### src/rtl/queue_display_pkg.sv
`default_nettype none
// ============================================================================
// Module      : queue_display_pkg
// Description : Shared definitions for the queue display. Holds the active-low
//               7-segment patterns (bit 0 = segment a), the digit count, the
//               digit-index type and the BCD converter state type.
// Revision    : 1.0 - initial release
// ============================================================================
package queue_display_pkg;

    localparam int NUM_DIGITS = 6;

    typedef logic [2:0] digit_idx_t;

    typedef enum logic [0:0] {
        B2B_IDLE  = 1'b0,
        B2B_SHIFT = 1'b1
    } b2b_state_t;

    // Active-low segment patterns, bit order {g,f,e,d,c,b,a}
    localparam logic [6:0] c_SEG_0     = 7'b1000000;
    localparam logic [6:0] c_SEG_1     = 7'b1111001;
    localparam logic [6:0] c_SEG_2     = 7'b0100100;
    localparam logic [6:0] c_SEG_3     = 7'b0110000;
    localparam logic [6:0] c_SEG_4     = 7'b0011001;
    localparam logic [6:0] c_SEG_5     = 7'b0010010;
    localparam logic [6:0] c_SEG_6     = 7'b0000010;
    localparam logic [6:0] c_SEG_7     = 7'b1111000;
    localparam logic [6:0] c_SEG_8     = 7'b0000000;
    localparam logic [6:0] c_SEG_9     = 7'b0010000;
    localparam logic [6:0] c_SEG_BLANK = 7'b1111111;

    function automatic logic [6:0] seg_encode(input logic [3:0] digit);
        logic [6:0] seg;
        case (digit)
            4'd0:    seg = c_SEG_0;
            4'd1:    seg = c_SEG_1;
            4'd2:    seg = c_SEG_2;
            4'd3:    seg = c_SEG_3;
            4'd4:    seg = c_SEG_4;
            4'd5:    seg = c_SEG_5;
            4'd6:    seg = c_SEG_6;
            4'd7:    seg = c_SEG_7;
            4'd8:    seg = c_SEG_8;
            4'd9:    seg = c_SEG_9;
            default: seg = c_SEG_BLANK;
        endcase
        return seg;
    endfunction

endpackage
`default_nettype wire

### src/rtl/queue_display_if.sv
`default_nettype none
// ============================================================================
// Module      : queue_display_if
// Description : Bundle between the ticket service and the queue display.
//               master : drives current_client, total_clients, full
//               slave  : drives seg_n, an_n, waiting, chime (the display)
// Revision    : 1.0 - initial release
// ============================================================================
interface queue_display_if;
    logic [7:0] current_client;
    logic [7:0] total_clients;
    logic       full;
    logic [6:0] seg_n;
    logic [5:0] an_n;
    logic [7:0] waiting;
    logic       chime;

    modport master (
        output current_client, total_clients, full,
        input  seg_n, an_n, waiting, chime
    );

    modport slave (
        input  current_client, total_clients, full,
        output seg_n, an_n, waiting, chime
    );
endinterface
`default_nettype wire

### src/rtl/bin2bcd8.sv
`default_nettype none
// ============================================================================
// Module      : bin2bcd8
// Description : Sequential double-dabble 8-bit binary to 3-digit BCD converter.
//               start is accepted while idle; done pulses for one cycle exactly
//               9 cycles after the start cycle, with bcd updated at that point.
//               bcd holds its value between conversions.
// Ports       : clk, rst (async, active-high), start, bin[7:0] in;
//               done, bcd[11:0] {hundreds,tens,units} out
// Revision    : 1.0 - initial release
// ============================================================================
module bin2bcd8
    import queue_display_pkg::*;
(
    input  wire        clk,
    input  wire        rst,
    input  wire        start,
    input  wire  [7:0] bin,
    output logic       done,
    output logic [11:0] bcd
);

    b2b_state_t  r_state;
    logic [19:0] r_shift;   // {hundreds, tens, units, binary}
    logic [2:0]  r_count;
    logic [19:0] w_adj;

    // Add 3 to any BCD nibble >= 5 before each shift
    always_comb begin
        w_adj = r_shift;
        for (int i = 0; i < 3; i++) begin
            if (r_shift[8 + 4*i +: 4] >= 4'd5) begin
                w_adj[8 + 4*i +: 4] = r_shift[8 + 4*i +: 4] + 4'd3;
            end
        end
    end

    always_ff @(posedge clk or posedge rst) begin
        if (rst) begin
            r_state <= B2B_IDLE;
            r_shift <= '0;
            r_count <= '0;
            done    <= 1'b0;
            bcd     <= '0;
        end else begin
            done <= 1'b0;
            case (r_state)
                B2B_IDLE: begin
                    if (start) begin
                        r_shift <= {12'd0, bin};
                        r_count <= '0;
                        r_state <= B2B_SHIFT;
                    end
                end
                B2B_SHIFT: begin
                    r_shift <= w_adj << 1;
                    r_count <= r_count + 3'd1;
                    if (r_count == 3'd7) begin
                        // Eighth shift: take the result straight from the
                        // adjusted value so done and bcd land together
                        done    <= 1'b1;
                        bcd     <= w_adj[18:7];
                        r_state <= B2B_IDLE;
                    end
                end
                default: r_state <= B2B_IDLE;
            endcase
        end
    end

endmodule
`default_nettype wire

### src/rtl/queue_display.sv
`default_nettype none
// ============================================================================
// Module      : queue_display
// Description : Six-digit multiplexed display of the ticket being served
//               (digits 0-2) and the number waiting (digits 3-5), with
//               leading-zero blanking, a blinking "full" indication on the
//               waiting group and a chime pulse on each new client.
// Ports       : clk, rst (async, active-high);
//               bus (queue_display_if.slave): current_client, total_clients,
//               full in; seg_n, an_n, waiting, chime out
// Revision    : 1.0 - initial release
// ============================================================================
module queue_display
    import queue_display_pkg::*;
#(
    parameter int REFRESH_DIV  = 1000,
    parameter int CHIME_CYCLES = 50000,
    parameter int BLINK_DIV    = 250000
) (
    input  wire            clk,
    input  wire            rst,
    queue_display_if.slave bus
);

    localparam int c_REF_W   = (REFRESH_DIV > 1) ? $clog2(REFRESH_DIV) : 1;
    localparam int c_BLINK_W = (BLINK_DIV > 1) ? $clog2(BLINK_DIV) : 1;
    localparam int c_CHIME_W = (CHIME_CYCLES > 0) ? $clog2(CHIME_CYCLES + 1) : 1;

    // Sample stage and derived waiting count
    logic [7:0] r_cur_s, r_tot_s, r_waiting;
    logic       r_full_s;

    always_ff @(posedge clk or posedge rst) begin
        if (rst) begin
            r_cur_s   <= '0;
            r_tot_s   <= '0;
            r_full_s  <= 1'b0;
            r_waiting <= '0;
        end else begin
            r_cur_s   <= bus.current_client;
            r_tot_s   <= bus.total_clients;
            r_full_s  <= bus.full;
            r_waiting <= r_tot_s - r_cur_s;
        end
    end

    // BCD conversion control: restart whenever the source moved away from the
    // last value handed to the converter. The converter is idle again in its
    // done cycle, so a pending change starts right then.
    logic [7:0]  r_conv_cur, r_conv_wait;
    logic        r_busy_cur, r_busy_wait;
    logic        w_start_cur, w_start_wait, w_done_cur, w_done_wait;
    logic [11:0] w_bcd_cur, w_bcd_wait;

    assign w_start_cur  = (r_cur_s   != r_conv_cur)  && (!r_busy_cur  || w_done_cur);
    assign w_start_wait = (r_waiting != r_conv_wait) && (!r_busy_wait || w_done_wait);

    always_ff @(posedge clk or posedge rst) begin
        if (rst) begin
            r_conv_cur  <= '0;
            r_conv_wait <= '0;
            r_busy_cur  <= 1'b0;
            r_busy_wait <= 1'b0;
        end else begin
            if (w_start_cur) begin
                r_busy_cur <= 1'b1;
                r_conv_cur <= r_cur_s;
            end else if (w_done_cur) begin
                r_busy_cur <= 1'b0;
            end
            if (w_start_wait) begin
                r_busy_wait <= 1'b1;
                r_conv_wait <= r_waiting;
            end else if (w_done_wait) begin
                r_busy_wait <= 1'b0;
            end
        end
    end

    // The converters' bcd outputs only change on done, so they serve
    // directly as the displayed digit registers.
    bin2bcd8 u_bcd_cur (
        .clk   (clk),
        .rst   (rst),
        .start (w_start_cur),
        .bin   (r_cur_s),
        .done  (w_done_cur),
        .bcd   (w_bcd_cur)
    );

    bin2bcd8 u_bcd_wait (
        .clk   (clk),
        .rst   (rst),
        .start (w_start_wait),
        .bin   (r_waiting),
        .done  (w_done_wait),
        .bcd   (w_bcd_wait)
    );

    // Digit scan, blink phase and digit selection
    logic [c_REF_W-1:0]   r_refresh;
    logic [c_BLINK_W-1:0] r_blink_cnt;
    logic                 r_blink;
    digit_idx_t           r_idx;
    logic [5:0]           r_an_n;
    logic [6:0]           r_seg_n;
    logic                 w_grp_wait, w_blank;
    logic [11:0]          w_bcd;
    logic [3:0]           w_digit;

    assign w_grp_wait = (r_idx >= digit_idx_t'(3));

    always_comb begin
        w_bcd   = w_grp_wait ? w_bcd_wait : w_bcd_cur;
        w_digit = 4'd0;
        w_blank = 1'b0;
        case (r_idx)
            3'd0, 3'd3: w_digit = w_bcd[3:0];
            3'd1, 3'd4: begin
                w_digit = w_bcd[7:4];
                w_blank = (w_bcd[11:4] == 8'd0);
            end
            3'd2, 3'd5: begin
                w_digit = w_bcd[11:8];
                w_blank = (w_bcd[11:8] == 4'd0);
            end
            default: w_blank = 1'b1;
        endcase
        if (w_grp_wait && r_full_s && r_blink) begin
            w_blank = 1'b1;
        end
    end

    // Outputs are registered so they sit at all-off during reset
    always_ff @(posedge clk or posedge rst) begin
        if (rst) begin
            r_refresh   <= '0;
            r_idx       <= '0;
            r_blink_cnt <= '0;
            r_blink     <= 1'b0;
            r_an_n      <= '1;
            r_seg_n     <= c_SEG_BLANK;
        end else begin
            if (r_refresh == c_REF_W'(REFRESH_DIV - 1)) begin
                r_refresh <= '0;
                r_idx     <= (r_idx == digit_idx_t'(NUM_DIGITS - 1)) ? '0 : r_idx + 3'd1;
            end else begin
                r_refresh <= r_refresh + c_REF_W'(1);
            end
            if (r_blink_cnt == c_BLINK_W'(BLINK_DIV - 1)) begin
                r_blink_cnt <= '0;
                r_blink     <= ~r_blink;
            end else begin
                r_blink_cnt <= r_blink_cnt + c_BLINK_W'(1);
            end
            r_an_n  <= w_blank ? 6'b111111 : ~(6'd1 << r_idx);
            r_seg_n <= w_blank ? c_SEG_BLANK : seg_encode(w_digit);
        end
    end

    // Chime: r_valid marks that the sample stage holds a real sample,
    // r_primed that r_prev_cur does too, so the first sample never chimes.
    logic                 r_valid, r_primed;
    logic [7:0]           r_prev_cur;
    logic [c_CHIME_W-1:0] r_chime_cnt;

    always_ff @(posedge clk or posedge rst) begin
        if (rst) begin
            r_valid     <= 1'b0;
            r_primed    <= 1'b0;
            r_prev_cur  <= '0;
            r_chime_cnt <= '0;
        end else begin
            r_valid    <= 1'b1;
            r_primed   <= r_valid;
            r_prev_cur <= r_cur_s;
            if (r_primed && (r_cur_s != r_prev_cur)) begin
                r_chime_cnt <= c_CHIME_W'(CHIME_CYCLES);
            end else if (r_chime_cnt != '0) begin
                r_chime_cnt <= r_chime_cnt - c_CHIME_W'(1);
            end
        end
    end

    assign bus.seg_n   = r_seg_n;
    assign bus.an_n    = r_an_n;
    assign bus.waiting = r_waiting;
    assign bus.chime   = (r_chime_cnt != '0);

endmodule
`default_nettype wire

### src/flat_wrapper.sv
// flat-port wrapper written by rule: the top's interface ports become plain ports
module queue_display_flat import queue_display_pkg::*;
#(
    parameter int REFRESH_DIV  = 1000,
    parameter int CHIME_CYCLES = 50000,
    parameter int BLINK_DIV    = 250000
)
  (clk, rst, bus_current_client, bus_total_clients, bus_full, bus_seg_n, bus_an_n, bus_waiting, bus_chime);
  queue_display_if bus_i ();
  input  wire clk;
  input  wire rst;
  input wire logic [$bits(bus_i.current_client)-1:0] bus_current_client;
  input wire logic [$bits(bus_i.total_clients)-1:0] bus_total_clients;
  input wire logic [$bits(bus_i.full)-1:0] bus_full;
  output wire logic [$bits(bus_i.seg_n)-1:0] bus_seg_n;
  output wire logic [$bits(bus_i.an_n)-1:0] bus_an_n;
  output wire logic [$bits(bus_i.waiting)-1:0] bus_waiting;
  output wire logic [$bits(bus_i.chime)-1:0] bus_chime;
  assign bus_i.current_client = bus_current_client;
  assign bus_i.total_clients = bus_total_clients;
  assign bus_i.full = bus_full;
  assign bus_seg_n = bus_i.seg_n;
  assign bus_an_n = bus_i.an_n;
  assign bus_waiting = bus_i.waiting;
  assign bus_chime = bus_i.chime;
  queue_display #(.REFRESH_DIV(REFRESH_DIV), .CHIME_CYCLES(CHIME_CYCLES), .BLINK_DIV(BLINK_DIV)) u_core (.clk(clk), .rst(rst), .bus(bus_i));
endmodule
### config.mk
export PLATFORM = ihp-sg13g2
export DESIGN_NAME = queue_display_flat
export DESIGN_NICKNAME = d
export VERILOG_FILES = /design/src/rtl/queue_display_pkg.sv /design/src/rtl/queue_display_if.sv /design/src/rtl/bin2bcd8.sv /design/src/rtl/queue_display.sv /design/src/flat_wrapper.sv
export SDC_FILE = /design/constraint.sdc
export NUM_CORES = 1
export LEC_CHECK = 0
export ABC_AREA = 1
export BUFFER_PORTS_ARGS = -buffer_cell sg13g2_buf_2
export CAP_MARGIN = 20
export CORE_ASPECT_RATIO = 1.5
export CORE_MARGIN = 20
export CORE_UTILIZATION = 40
export CTS_CLUSTER_DIAMETER = 50
export DETAILED_ROUTE_END_ITERATION = 12
export GPL_TIMING_DRIVEN = 0
export MAX_ROUTING_LAYER = Metal4
export SYNTH_ARGS = -nofsm -noshare
export SYNTH_HDL_FRONTEND = slang
export SYNTH_SLANG_ARGS = --single-unit
### constraint.sdc
create_clock -name clk -period 3.7 [get_ports clk]
set_input_delay 0.185 -clock clk [delete_from_list [all_inputs] [get_ports clk]]
set_output_delay 0.185 -clock clk [all_outputs]
set_load 0.01 [all_outputs]
==> reports/summary.log, run 1 <==
[outcome] outcome finished with violations
[outcome] failing checks max-fanout violations
[clocking] Resize count post-CTS 0
[timing] number of max-fanout violations in the final report 1
[routing] routed length per placed instance 22.1 µm
[power_and_ir_drop] switching share of power 0.222
[power_and_ir_drop] Int Pwr 0.00524 W
[global_route] total track usage 0.0781
[synthesis] largest family of logic cells by synthesized area simple AND/OR/NAND/NOR gates
[die] floorplan die area 0.0558 mm²
[die] horizontal die dimension 200 µm
[die] initial core utilization 0.410
[placement] final weighted congestion in routability-driven placement 0.600
[setup_path] data arrival time of the worst path 1.91 ns
[clocking] setup bufs post-CTS 0
[routing] vias per cell 5.80
[clocking] clock root buffer master buf_8
[synthesis] total standard cell area after synthesis 0.0153 mm²
[clocking] TritonCTS clock tree built
[setup_path] Crit-path slowest cell dfrbpq_1
[setup_path] type of the worst setup path flop to primary output
[timing] number of max-slew violations in the final report 0
[timing] Hold Violations, Final 0
[layout] layout cell share with drive strength beyond 1 0.117
[synthesis] Post-Syn Area per Cell 17.5 µm²
[clocking] H-tree depth reported by CTS 5
[clocking] clock latency on the worst-skew pair 0.37 ns
[power_and_ir_drop] Static Leak 1340 nW
[timing] normalized max-slew margin 0.889
[layout] fill cell total of the finished layout 2124
[synthesis] flop and latch count out of synthesis 188
[setup_path] type of element capturing the critical path primary output
[synthesis] post-synthesis compound-gate area fraction 0.0864
[clocking] clock sinks 188
[routing] Metal3 wire len 8930 µm
[worst_hold_path] worst hold path class flop to flop
[routing] via count of the routed design 6018
[layout] Final Net Count 1054
[global_route] largest net degree at the start of global routing 17
[synthesis] Simple-Gate Fraction of Synth Area 0.175
[routing] wire length on Metal4 351 µm
[power_and_ir_drop] Clock Power Share 0.282
[die] number of ports placed on the die boundary 41
[synthesis] Synth Instances 874
[global_route] initial antenna violation count 0
[synthesis] XOR/XNOR Fraction of Synth Area 0.0588
[setup_path] dominant cell type by count on the critical path nand2_2
[die] floorplan row count 62
[routing] total length of routed wires 22900 µm
[setup_path] worst-path fanout max 5
[clocking] maximum buffer depth of the clock tree 3
[synthesis] number of unique standard cell types used by synthesis 31
[routing] number of nets with antenna violations after detailed routing 0
[routing] drt pass-1 iters 5
[routing] Iteration-0 DRC Markers 278
[power_and_ir_drop] total net switching power 0.00150 W
[run] number of maximum-capacitance violations 0
[timing] Setup Skew 0.00788 ns
[layout] Diodes inserted 0
[power_and_ir_drop] Comb power frac 0.178
[timing] count of endpoints failing setup in the final report 0
[routing] count of unresolved DRC violations after routing 0
[timing] Final Hold Slack 0.192 ns
[setup_path] startpoint types flop
[global_route] gr ovfl total 0
[setup_path] data required time of the critical path 3.51 ns
[global_route] vias in the first global route 6006
[clocking] total CTS buffers 49
[power_and_ir_drop] VDD IR max 9.33 mV
[power_and_ir_drop] sequential share of power 0.540
[die] tap cells 0
[timing] timing-limited maximum frequency 0.477 GHz
[synthesis] Yosys warnings 1
[setup_path] critical path, cell by cell nor3_2 > nand2_2 > nor2_2 > nand2_2 > nor2_2 > nand2_2 > nor2_2 > nand2_2 > nor3_2 > nand2_2 > nor2_2 > buf_8 > inv_1 > buf_2
[power_and_ir_drop] total power after layout 0.00674 W
[layout] Syn-to-layout area delta 16.7%
[placement] port bufs 40
[synthesis] mux contribution to synthesized area 0.0190
[synthesis] synthesized net count 893
[die] Die Span Y 280 µm
[worst_hold_path] hold path cells 0
[global_route] global-route wire length before repair 37300 µm
[timing] final worst path period share 0.567
[timing] clock period minus worst slack 2.10 ns
[power_and_ir_drop] power density of the placed cells 377 mW/mm²
[clocking] clock slew at reported path FFs 0.03 ns
[setup_path] depth of the worst register-to-register path 12
[setup_path] maximum single-stage delay on the critical path 0.21 ns
[synthesis] post-synthesis sequential area ratio 0.602
[timing] unrepaired setup endpoints after global routing no
[placement] HPWL after detailed placement 17000 µm
[timing] Worst-Margin Slew 0.279 ns
[routing] highest signal layer in the routed design Metal4
[die] core outline area 0.0373 mm²
[routing] length of routed wiring on Metal2 13600 µm
-- per-stage QoR --
| stage | utilization | setup WS [ns] | setup TNS (ns) | instances | area, µm² |
|---|---|---|---|---|---|
| 3_3_place_gp | 0.420 | -1.12 | -199.37 | 914 | 15700 |
| 5_1_grt | 0.478 | 1.37 | 0 | 1037 | 17900 |
| 2_1_floorplan | - | 0.117 | 0 | 874 | 15300 |
| 6_report | 0.478 | 1.60 | 0 | 1037 | 17900 |
| 3_5_place_dp | 0.430 | 1.80 | 0 | 967 | 16100 |
| 4_1_cts | 0.478 | 1.53 | 0 | 1037 | 17900 |
-- worst paths after layout --
kind                                                   start                                  endpoint  slack, ns
max                        u_core.r_chime_cnt[0]$_DFFE_PP0P_                                 bus_chime       1.60
min reg2reg                         u_core.r_valid$_DFF_PP0_                 u_core.r_primed$_DFF_PP0_       0.19
max reg2reg                      u_core.r_cur_s[4]$_DFF_PP0_  u_core.u_bcd_cur.r_shift[18]$_DFFE_PP0P_       1.77
max in group asynchronous                                rst               u_core.r_idx[0]$_DFFE_PP0P_       2.38
min                                 u_core.r_valid$_DFF_PP0_                 u_core.r_primed$_DFF_PP0_       0.19
min in group asynchronous                                rst   u_core.u_bcd_cur.r_shift[3]$_DFFE_PP0P_       0.30
-- power by group through the flow --
stage | Clock, W | Combinational [W] | Sequential [W]
2_1_floorplan | 0 | 0.000880 | 0.00364
6_report | 0.00190 | 0.00120 | 0.00364
4_1_cts | 0.00193 | 0.00120 | 0.00364
3_3_place_gp | 0 | 0.00111 | 0.00370
5_1_grt | 0.00201 | 0.00136 | 0.00368
3_5_place_dp | 0 | 0.00118 | 0.00366
-- critical path, delay by kind of cell, from the launching register on --
family,cells,cell delay [ns]
AND/OR/NAND/NOR,11,1.11
buffers and inverters,3,0.22
flip-flops,1,0.21
-- logic make-up (layout without fill, tap and decap cells) --
logic type | Yosys count | after routing
and+or+nand+nor | 321 | 321
DFF | 188 | 188
buffers and inverters | 146 | 309
AOI/OAI and AO/OA | 140 | 140
xor gates and xnor gates | 62 | 62
muxes | 16 | 16
other | 1 | 1
-- Yosys cell counts (all sizes together) --
master | n | area, µm²
a21o | 5 | 63.5
a21oi | 29 | 263
a221oi | 1 | 14.5
a22oi | 16 | 174
and3 | 3 | 38.1
and4 | 1 | 14.5
buf | 28 | 256
dfrbpq | 188 | 9210
inv | 118 | 646
mux2 | 16 | 290
nand2 | 146 | 1090
nand2b | 12 | 109
nand3 | 33 | 299
nand4 | 11 | 120
nor2 | 62 | 472
nor2b | 14 | 131
nor3 | 35 | 361
nor4 | 3 | 32.7
o21ai | 89 | 807
or2 | 1 | 9.07
tiehi | 1 | 7.26
xnor2 | 44 | 639
xor2 | 18 | 261
-- state kept, by name (all words and copies together), names as in the netlist, 10 cells and up --
name and cells:
u_core.r_blink_cnt 18, u_core.u_bcd_wait.r_shift 20, u_core.u_bcd_cur.bcd 12, u_core.u_bcd_wait.bcd 12, u_core.r_chime_cnt 16, u_core.r_refresh 10
u_core.u_bcd_cur.r_shift 20
-- layout make-up --
class	instances	area, µm²	area share
plain buffers	28	256	0.0143
clock buffers	49	1500	0.0842
repair buffers	110	1030	0.0574
flip-flops and latches	188	9210	0.516
clock inverters	4	21.8	0.00122
tie cells	1	7.26	0.000406
multi-input cells	539	5190	0.290
inverters	118	646	0.0362
-- cells in the final DEF, fill, tap and decap left out, types with 2 or more instances in the layout --
| master | synthesis | routed |
|---|---|---|
| mux2_1 | 16 | 16 |
| inv_2 | 2 | 2 |
| a22oi_1 | 16 | 16 |
| nand3_1 | 33 | 33 |
| nor3_2 | 6 | 6 |
| buf_4 | 4 | 4 |
| xnor2_1 | 44 | 44 |
| dlygate4sd3_1 | 0 | 17 |
| nor4_1 | 3 | 3 |
| buf_16 | 0 | 16 |
| buf_2 | 4 | 44 |
| buf_8 | 1 | 34 |
| nor2_2 | 6 | 6 |
| nand4_1 | 11 | 11 |
| nand2_2 | 8 | 8 |
| xor2_1 | 18 | 18 |
| o21ai_1 | 89 | 89 |
| and3_1 | 3 | 3 |
| nand2b_1 | 12 | 12 |
| nor2b_1 | 13 | 13 |
| nand2_1 | 138 | 138 |
| nor3_1 | 29 | 29 |
| buf_1 | 19 | 72 |
| dfrbpq_1 | 188 | 188 |
| a21o_1 | 5 | 5 |
| nor2_1 | 56 | 56 |
| inv_1 | 116 | 120 |
| a21oi_1 | 29 | 29 |
-- repair_timing --
action                                  CTS  global route
endpoints found under the hold margin    17             0
hold buffers                             17             0
endpoints found under the setup margin    0             0
-- per-layer routing --
layer | up-vias | track usage
Metal4 | 0 | 0
Metal5 | - | -
Metal3 | 75 | 0.0786
Metal2 | 2640 | 0.156
Metal1 | 3303 | -
(Power assumes the default switching activity.)
==> inputs of run 2 (changes only) <==
==> constraint.sdc (replaced) <==
create_clock -name clk -period 2.14 [get_ports clk]
set_input_delay 0.107 -clock clk [delete_from_list [all_inputs] [get_ports clk]]
set_output_delay 0.107 -clock clk [all_outputs]
set_load 0.01 [all_outputs]
==> run 2 against run 1 <==
The flow still finishes with violations (max-fanout violations). Global-route usage grew 0.15 points. Register-to-register slack lost 1.5 ns. Clock-buffer cell count is the same. Final cell count grew 0.48%. Sequential share of layout area shrank 0.11 points. Critical endpoint unchanged. Largest cell class unchanged.
==> reports/summary.log, run 2 (synthesis results as in run 1) <==
[outcome] outcome finished with violations
[outcome] failing checks max-fanout violations
[setup_path] type of element capturing the critical path primary output
[worst_hold_path] hold path cells 0 [unchanged]
[setup_path] depth of the worst register-to-register path 11 [-1]
[timing] Worst-Margin Slew 0.296 ns [+0.0165 ns]
[setup_path] r2r setup slk 0.25 ns [-1.52 ns]
[die] floorplan row count 62 [unchanged]
[setup_path] worst-path fanout max 4 [-1]
[clocking] clock sinks 188 [unchanged]
[clocking] H-tree depth reported by CTS 5 [unchanged]
[setup_path] startpoint types flop
[clocking] total CTS buffers 49 [unchanged]
[layout] Syn-to-layout area delta 16.9%
[global_route] gr ovfl total 0 [unchanged]
[layout] area occupied by registers 0.00921 mm² [unchanged]
[layout] most common cell after layout, fill and taps aside dfrbpq_1
[power_and_ir_drop] Static Leak 1330 nW [-0.14%]
[global_route] vias in the first global route 6184 [+3.0%]
[die] floorplan die area 0.0558 mm² [unchanged]
[die] horizontal die dimension 200 µm [unchanged]
[setup_path] type of the worst setup path flop to primary output
[routing] wire length on Metal4 629 µm [+79%]
[routing] drt pass-1 iters 4 [-1]
[placement] final weighted congestion in routability-driven placement 0.597 [-0.48%]
[setup_path] endpoint of the lowest-slack register-to-register path u_core.u_bcd_cur.r_shift[0]$_DFFE_PP0P_
[routing] length of routed wiring on Metal2 13500 µm [-0.59%]
[routing] routed length per placed instance 22.0 µm [-0.20%]
[setup_path] startpoint of the lowest-slack register-to-register path u_core.r_cur_s[3]$_DFF_PP0_
[placement] standard cell area after detailed placement 0.0161 mm² [+0.10%]
[layout] Final Net Count 1059 [+0.47%]
[timing] timing-limited maximum frequency 0.517 GHz
[routing] via count of the routed design 6062 [+0.73%]
[timing] number of max-slew violations in the final report 0 [unchanged]
[timing] final worst path period share 0.903
[die] Die Span Y 280 µm [unchanged]
[setup_path] data arrival time of the worst path 1.83 ns [-0.08 ns]
[setup_path] data required time of the critical path 2.03 ns [-1.48 ns]
[layout] final standard cell area without fillers 0.0179 mm² [+0.21%]
[layout] final core utilization 0.479 [+0.00102]
[placement] port bufs 40 [unchanged]
[timing] worst setup slack after layout 0.207 ns [-1.40 ns]
[timing] Fin Setup TNS 0 ns [unchanged]
[layout] number of non-filler instances in the completed layout 1042 [+0.48%]
[clocking] clock slew at reported path FFs 0.03 ns [about the same]
[timing] Setup Skew 0.00562 ns [-0.00226 ns]
[worst_hold_path] origin of the worst min-delay path u_core.r_valid$_DFF_PP0_
[routing] Metal3 wire len 8800 µm [-1.5%]
[routing] number of nets with antenna violations after detailed routing 0 [unchanged]
[layout] multi-input logic area 0.00519 mm² [unchanged]
[global_route] largest net degree at the start of global routing 17 [unchanged]
[power_and_ir_drop] power density of the placed cells 650 mW/mm² [+72%]
[layout] fill cell total of the finished layout 2111 [-0.61%]
[timing] normalized max-slew margin 0.882 [-0.00657]
[layout] Diodes inserted 0 [unchanged]
[die] number of ports placed on the die boundary 41 [unchanged]
[timing] clock period minus worst slack 1.93 ns
[power_and_ir_drop] VDD IR max 33.0 mV [+250%]
[global_route] initial antenna violation count 0 [unchanged]
[routing] count of unresolved DRC violations after routing 0 [unchanged]
[clocking] maximum buffer depth of the clock tree 3 [unchanged]
[global_route] total track usage 0.0796 [+0.00146]
[clocking] TritonCTS clock tree built
[routing] Iteration-0 DRC Markers 231 [-17%]
[die] tap cells 0 [unchanged]
[run] number of maximum-capacitance violations 0 [unchanged]
[layout] layout cell share with drive strength beyond 1 0.117 [+0.000400]
[placement] Post-Place Worst Slack 0.230 ns [-1.57 ns]
[worst_hold_path] worst hold path class flop to flop
[global_route] global-route wire length before repair 38100 µm [+2.1%]
[timing] number of max-fanout violations in the final report 1 [unchanged]
[placement] HPWL after detailed placement 17000 µm [about the same]
[clocking] clock latency on the worst-skew pair 0.37 ns [about the same]
[clocking] clock root buffer master buf_8
[timing] count of endpoints failing setup in the final report 0 [unchanged]
[routing] total length of routed wires 23000 µm [+0.28%]
[worst_hold_path] hold-critical path endpoint u_core.r_primed$_DFF_PP0_
[die] core outline area 0.0373 mm² [unchanged]
[timing] Hold Violations, Final 0 [unchanged]
[layout] most frequent cells in the layout dfrbpq_1 (188), nand2_1 (138), inv_1 (119)
[placement] number of placed cells counting well taps 969 [+0.21%]
[routing] vias per cell 5.82 [+0.25%]
[die] initial core utilization 0.410 [unchanged]
[layout] largest registers ranked by flip-flop count u_core.u_bcd_cur.r_shift: 20 flops, u_core.u_bcd_wait.r_shift: 20 flops, u_core.r_blink_cnt: 18 flops
[timing] unrepaired setup endpoints after global routing no
## run 2: cell count changes in the layout (fill, tap and decap cells not counted), sizes merged
cell | previous run | this run
buf | 170 | 175
## run 2: through the flow
step	hold WS [ns]	total power, W
finish	0.191	0.0116
global route	0.158	0.0122
CTS	0.174	0.0117
detailed placement	0.184	0.00839
global placement	0.184	0.00827
floorplan	0.139	0.00778
## run 2: final cells by class
class / count / share of cell area
Clock buffer: 49 / 0.0841
Multi-Input combinational cell: 539 / 0.290
Tie cell: 1 / 0.000406
Sequential cell: 188 / 0.515
Buffer: 28 / 0.0143
Timing Repair Buffer: 115 / 0.0593
Clock inverter: 4 / 0.00122
Inverter: 118 / 0.0362
## run 2: power by group
part	total (W)	switching (W)	internal [W]
clock network	0.00327	0.00105	0.00222
registers	0.00629	0.000323	0.00597
logic	0.00207	0.00121	0.000865
total	0.0116	0.00258	0.00906
## run 2: worst max path at each step
stage / start / end / cells after the start
after detailed placement: u_core.r_cur_s[3]$_DFF_PP0_ / u_core.u_bcd_cur.r_shift[18]$_DFFE_PP0P_ / 12
final: u_core.r_chime_cnt[0]$_DFFE_PP0P_ / bus_chime / 14
after global placement: rst / u_core.r_refresh[2]$_DFF_PP0_ / 2
after CTS: u_core.r_chime_cnt[0]$_DFFE_PP0P_ / bus_chime / 14
after global routing: u_core.r_chime_cnt[0]$_DFFE_PP0P_ / bus_chime / 14
after floorplan: rst / u_core.bus.an_n[0]$_DFF_PP1_ / 1
## run 2: layer usage
layer,track usage,vias up,share of wire
Metal1,-,3312,-
Metal2,0.159,2651,0.59
Metal3,0.0788,99,0.38
Metal4,0.00119,0,0.027
Metal5,-,-,0
## run 2: worst max-delay path: stages (launching register included)
cell,delay [ns]
dfrbpq_1,0.21
nor3_2,0.14
nand2_2,0.09
nor2_2,0.08
nand2_2,0.08
nor2_2,0.08
nand2_2,0.08
nor2_2,0.08
nand2_2,0.07
nor3_2,0.14
nand2_2,0.09
nor2_2,0.10
buf_8,0.10
inv_1,0.03
buf_2,0.08
## run 2: timing repair
| item | CTS | global route |
|---|---|---|
| gates resized for setup | 0 | 0 |
| setup buffers | 0 | 3 |
| hold buffers | 17 | 0 |
| endpoints found under the setup margin | 0 | 1 |
| endpoints found under the hold margin | 17 | 0 |
==> inputs of run 3 (changes only) <==
==> constraint.sdc (replaced) <==
create_clock -name clk -period 2.1 [get_ports clk]
set_input_delay 0.105 -clock clk [delete_from_list [all_inputs] [get_ports clk]]
set_output_delay 0.105 -clock clk [all_outputs]
set_load 0.01 [all_outputs]
==> run 3 against run 2 <==
The run still ends with max-fanout violations unresolved. Core utilization about the same. Die area unchanged. Clock-buffer cell count unchanged. Final cell count unchanged. Design area about the same. Critical endpoint unchanged. Total power increased by 1.9%. Flip-flop and latch count unchanged. Worst hold slack about the same. Clock power increased by 2%.
==> reports/summary.log, run 3 (synthesis results as in run 1) <==
[outcome] outcome finished with violations
[outcome] failing checks max-fanout violations
[routing] via count of the routed design 6054 [-0.13%]
[timing] Setup Skew 0.00576 ns [+0.000138 ns]
[routing] vias per cell 5.81 [-0.13%]
[setup_path] critical path, cell by cell nor3_2 > nand2_2 > nor2_2 > nand2_2 > nor2_2 > nand2_2 > nor2_2 > nand2_2 > nor3_2 > nand2_2 > nor2_2 > buf_8 > inv_1 > buf_2
[layout] multi-input logic area 0.00519 mm² [about the same]
[placement] port bufs 40 [unchanged]
[timing] Hold Violations, Final 0 [unchanged]
[timing] count of endpoints failing setup in the final report 0 [unchanged]
[power_and_ir_drop] total net switching power 0.00263 W [+2.0%]
[clocking] TritonCTS clock tree built
[power_and_ir_drop] power density of the placed cells 663 mW/mm² [+1.9%]
[layout] largest registers ranked by flip-flop count u_core.u_bcd_cur.r_shift: 20 flops, u_core.u_bcd_wait.r_shift: 20 flops, u_core.r_blink_cnt: 18 flops
[global_route] gr ovfl total 0 [unchanged]
[global_route] vias in the first global route 6184 [unchanged]
[setup_path] dominant cell type by count on the critical path nand2_2
[routing] number of nets with antenna violations after detailed routing 0 [unchanged]
[layout] Diodes inserted 0 [unchanged]
[routing] routed length per placed instance 22.1 µm [+0.13%]
[die] tap cells 0 [unchanged]
[clocking] clock slew at reported path FFs 0.03 ns [about the same]
[worst_hold_path] worst hold path class flop to flop
[placement] final weighted congestion in routability-driven placement 0.597 [unchanged]
[placement] standard cell area after detailed placement 0.0161 mm² [unchanged]
[setup_path] startpoint types flop
[timing] clock period minus worst slack 1.93 ns
[clocking] clock sinks 188 [unchanged]
[layout] final standard cell area without fillers 0.0179 mm² [about the same]
[clocking] total CTS buffers 49 [unchanged]
[layout] most frequent cells in the layout dfrbpq_1 (187), nand2_1 (138), inv_1 (119)
[power_and_ir_drop] sequential share of power 0.541 [about the same]
[die] core outline area 0.0373 mm² [unchanged]
[setup_path] count of buffer and inverter cells on the critical path 3 [unchanged]
[timing] Worst-Margin Slew 0.295 ns [-0.000996 ns]
[timing] Final Hold Slack 0.191 ns [+0.00000100 ns]
[layout] most common cell after layout, fill and taps aside dfrbpq_1
[power_and_ir_drop] Comb power frac 0.178 [about the same]
[power_and_ir_drop] VDD IR max 33.7 mV [+1.9%]
[setup_path] type of element capturing the critical path primary output
[die] Die Span Y 280 µm [unchanged]
[timing] Fin Setup TNS 0 ns [unchanged]
[layout] Syn-to-layout area delta 17.0% [about the same]
[routing] count of unresolved DRC violations after routing 0 [unchanged]
[timing] number of max-fanout violations in the final report 1 [unchanged]
[timing] worst setup slack after layout 0.170 ns [-0.0366 ns]
[clocking] clock root buffer master buf_8
[timing] timing-limited maximum frequency 0.518 GHz
[placement] HPWL after detailed placement 17000 µm [unchanged]
[setup_path] crit-path leading delay family simple AND/OR/NAND/NOR gates
[global_route] initial antenna violation count 0 [unchanged]
[power_and_ir_drop] Static Leak 1330 nW [about the same]
[placement] Post-Place Worst Slack 0.190 ns [-0.0400 ns]
[die] floorplan row count 62 [unchanged]
[setup_path] maximum single-stage delay on the critical path 0.20 ns [about the same]
[global_route] total track usage 0.0796 [unchanged]
[timing] normalized max-slew margin 0.882 [about the same]
[layout] Final Net Count 1059 [unchanged]
[setup_path] worst-path fanout max 3 [-1]
[die] floorplan die area 0.0558 mm² [unchanged]
[setup_path] data arrival time of the worst path 1.83 ns [about the same]
[timing] final worst path period share 0.919
[clocking] H-tree depth reported by CTS 5 [unchanged]
[power_and_ir_drop] Clock Power Share 0.281 [about the same]
[timing] number of max-slew violations in the final report 0 [unchanged]
[placement] number of placed cells counting well taps 969 [unchanged]
[global_route] global-route wire length before repair 38100 µm [unchanged]
[layout] area occupied by registers 0.00921 mm² [about the same]
[timing] unrepaired setup endpoints after global routing yes
[die] number of ports placed on the die boundary 41 [unchanged]
[die] horizontal die dimension 200 µm [unchanged]
[power_and_ir_drop] Int Pwr 0.00923 W [+1.9%]
[setup_path] type of the worst setup path flop to primary output
[clocking] maximum buffer depth of the clock tree 3 [unchanged]
[layout] number of non-filler instances in the completed layout 1042 [unchanged]
[routing] drt pass-1 iters 4 [unchanged]
[layout] fill cell total of the finished layout 2111 [unchanged]
[clocking] clock latency on the worst-skew pair 0.37 ns [about the same]
[routing] total length of routed wires 23000 µm [+0.13%]
[global_route] largest net degree at the start of global routing 17 [unchanged]
[layout] layout cell share with drive strength beyond 1 0.119 [+0.00192]
[die] initial core utilization 0.410 [unchanged]
[power_and_ir_drop] switching share of power 0.222 [about the same]
[routing] Iteration-0 DRC Markers 234 [+1.3%]
[run] number of maximum-capacitance violations 0 [unchanged]
[setup_path] data required time of the critical path 2.00 ns [-0.03 ns]
[setup_path] Crit-path slowest cell dfrbpq_1
[run 3: worst paths after layout]
kind	depth (start not counted)	start	slack, ns	endpoint
setup / recovery	14	u_core.r_chime_cnt[1]$_DFFE_PP0P_	0.17	bus_chime
max in group asynchronous	7	rst	1.05	u_core.u_bcd_wait.r_shift[2]$_DFFE_PP0P_
setup reg to reg	13	u_core.r_idx[2]$_DFFE_PP0P_	0.28	u_core.bus.seg_n[3]$_DFF_PP1_
min in group asynchronous	4	rst	0.24	u_core.r_chime_cnt[9]$_DFFE_PP0P_
hold / removal	0	u_core.r_valid$_DFF_PP0_	0.19	u_core.r_primed$_DFF_PP0_
hold reg to reg	0	u_core.r_valid$_DFF_PP0_	0.19	u_core.r_primed$_DFF_PP0_
[run 3: routing by layer]
metal	part of all wire	vias to the layer above	track usage	wire (µm)
Metal1	-	3314	-	-
Metal2	0.59	2632	0.159	13700
Metal3	0.38	108	0.0788	8810
Metal4	0.023	0	0.00119	537
Metal5	0	-	-	0
[run 3: cell type report]
cell class | count | area share
buffer | 28 | 0.0143
clock buffer | 49 | 0.0840
clock inverter | 4 | 0.00122
tie | 1 | 0.000405
timing repair buffer | 115 | 0.0593
sequential | 188 | 0.515
multi-input combinational | 539 | 0.290
inverter | 118 | 0.0362
[run 3: worst register-to-register path: stages, from the launching register on]
cell	delay, ns
dfrbpq_1	0.23
inv_1	0.09
nand2_1	0.05
buf_2	0.07
buf_1	0.16
buf_4	0.15
buf_1	0.15
a21oi_1	0.12
nand2_1	0.06
nand3_1	0.14
nor2_1	0.13
nand2b_1	0.10
nand2b_1	0.14
nor3_1	0.10
[run 3: power by group through the flow]
stage,Combinational [W],Sequential [W],Clock [W]
6_report,0.00211,0.00642,0.00333
5_1_grt,0.00242,0.00649,0.00353
4_1_cts,0.00213,0.00642,0.00338
3_5_place_dp,0.00209,0.00646,0
3_3_place_gp,0.00196,0.00647,0
2_1_floorplan,0.00155,0.00638,0
[run 3: what timing repair did]
item / 4_1_cts / 5_1_grt
setup buffers: 0 / 3
hold buffers: 17 / 0
hold endpoints to repair: 17 / 0
resized for setup: 0 / 2
endpoints found under the setup margin: 0 / 5
[run 3: stage by stage]
stage	util	total power, W
after floorplan	-	0.00793
after global placement	0.420	0.00843
after detailed placement	0.430	0.00855
after CTS	0.479	0.0119
after global routing	0.479	0.0124
final	0.479	0.0119
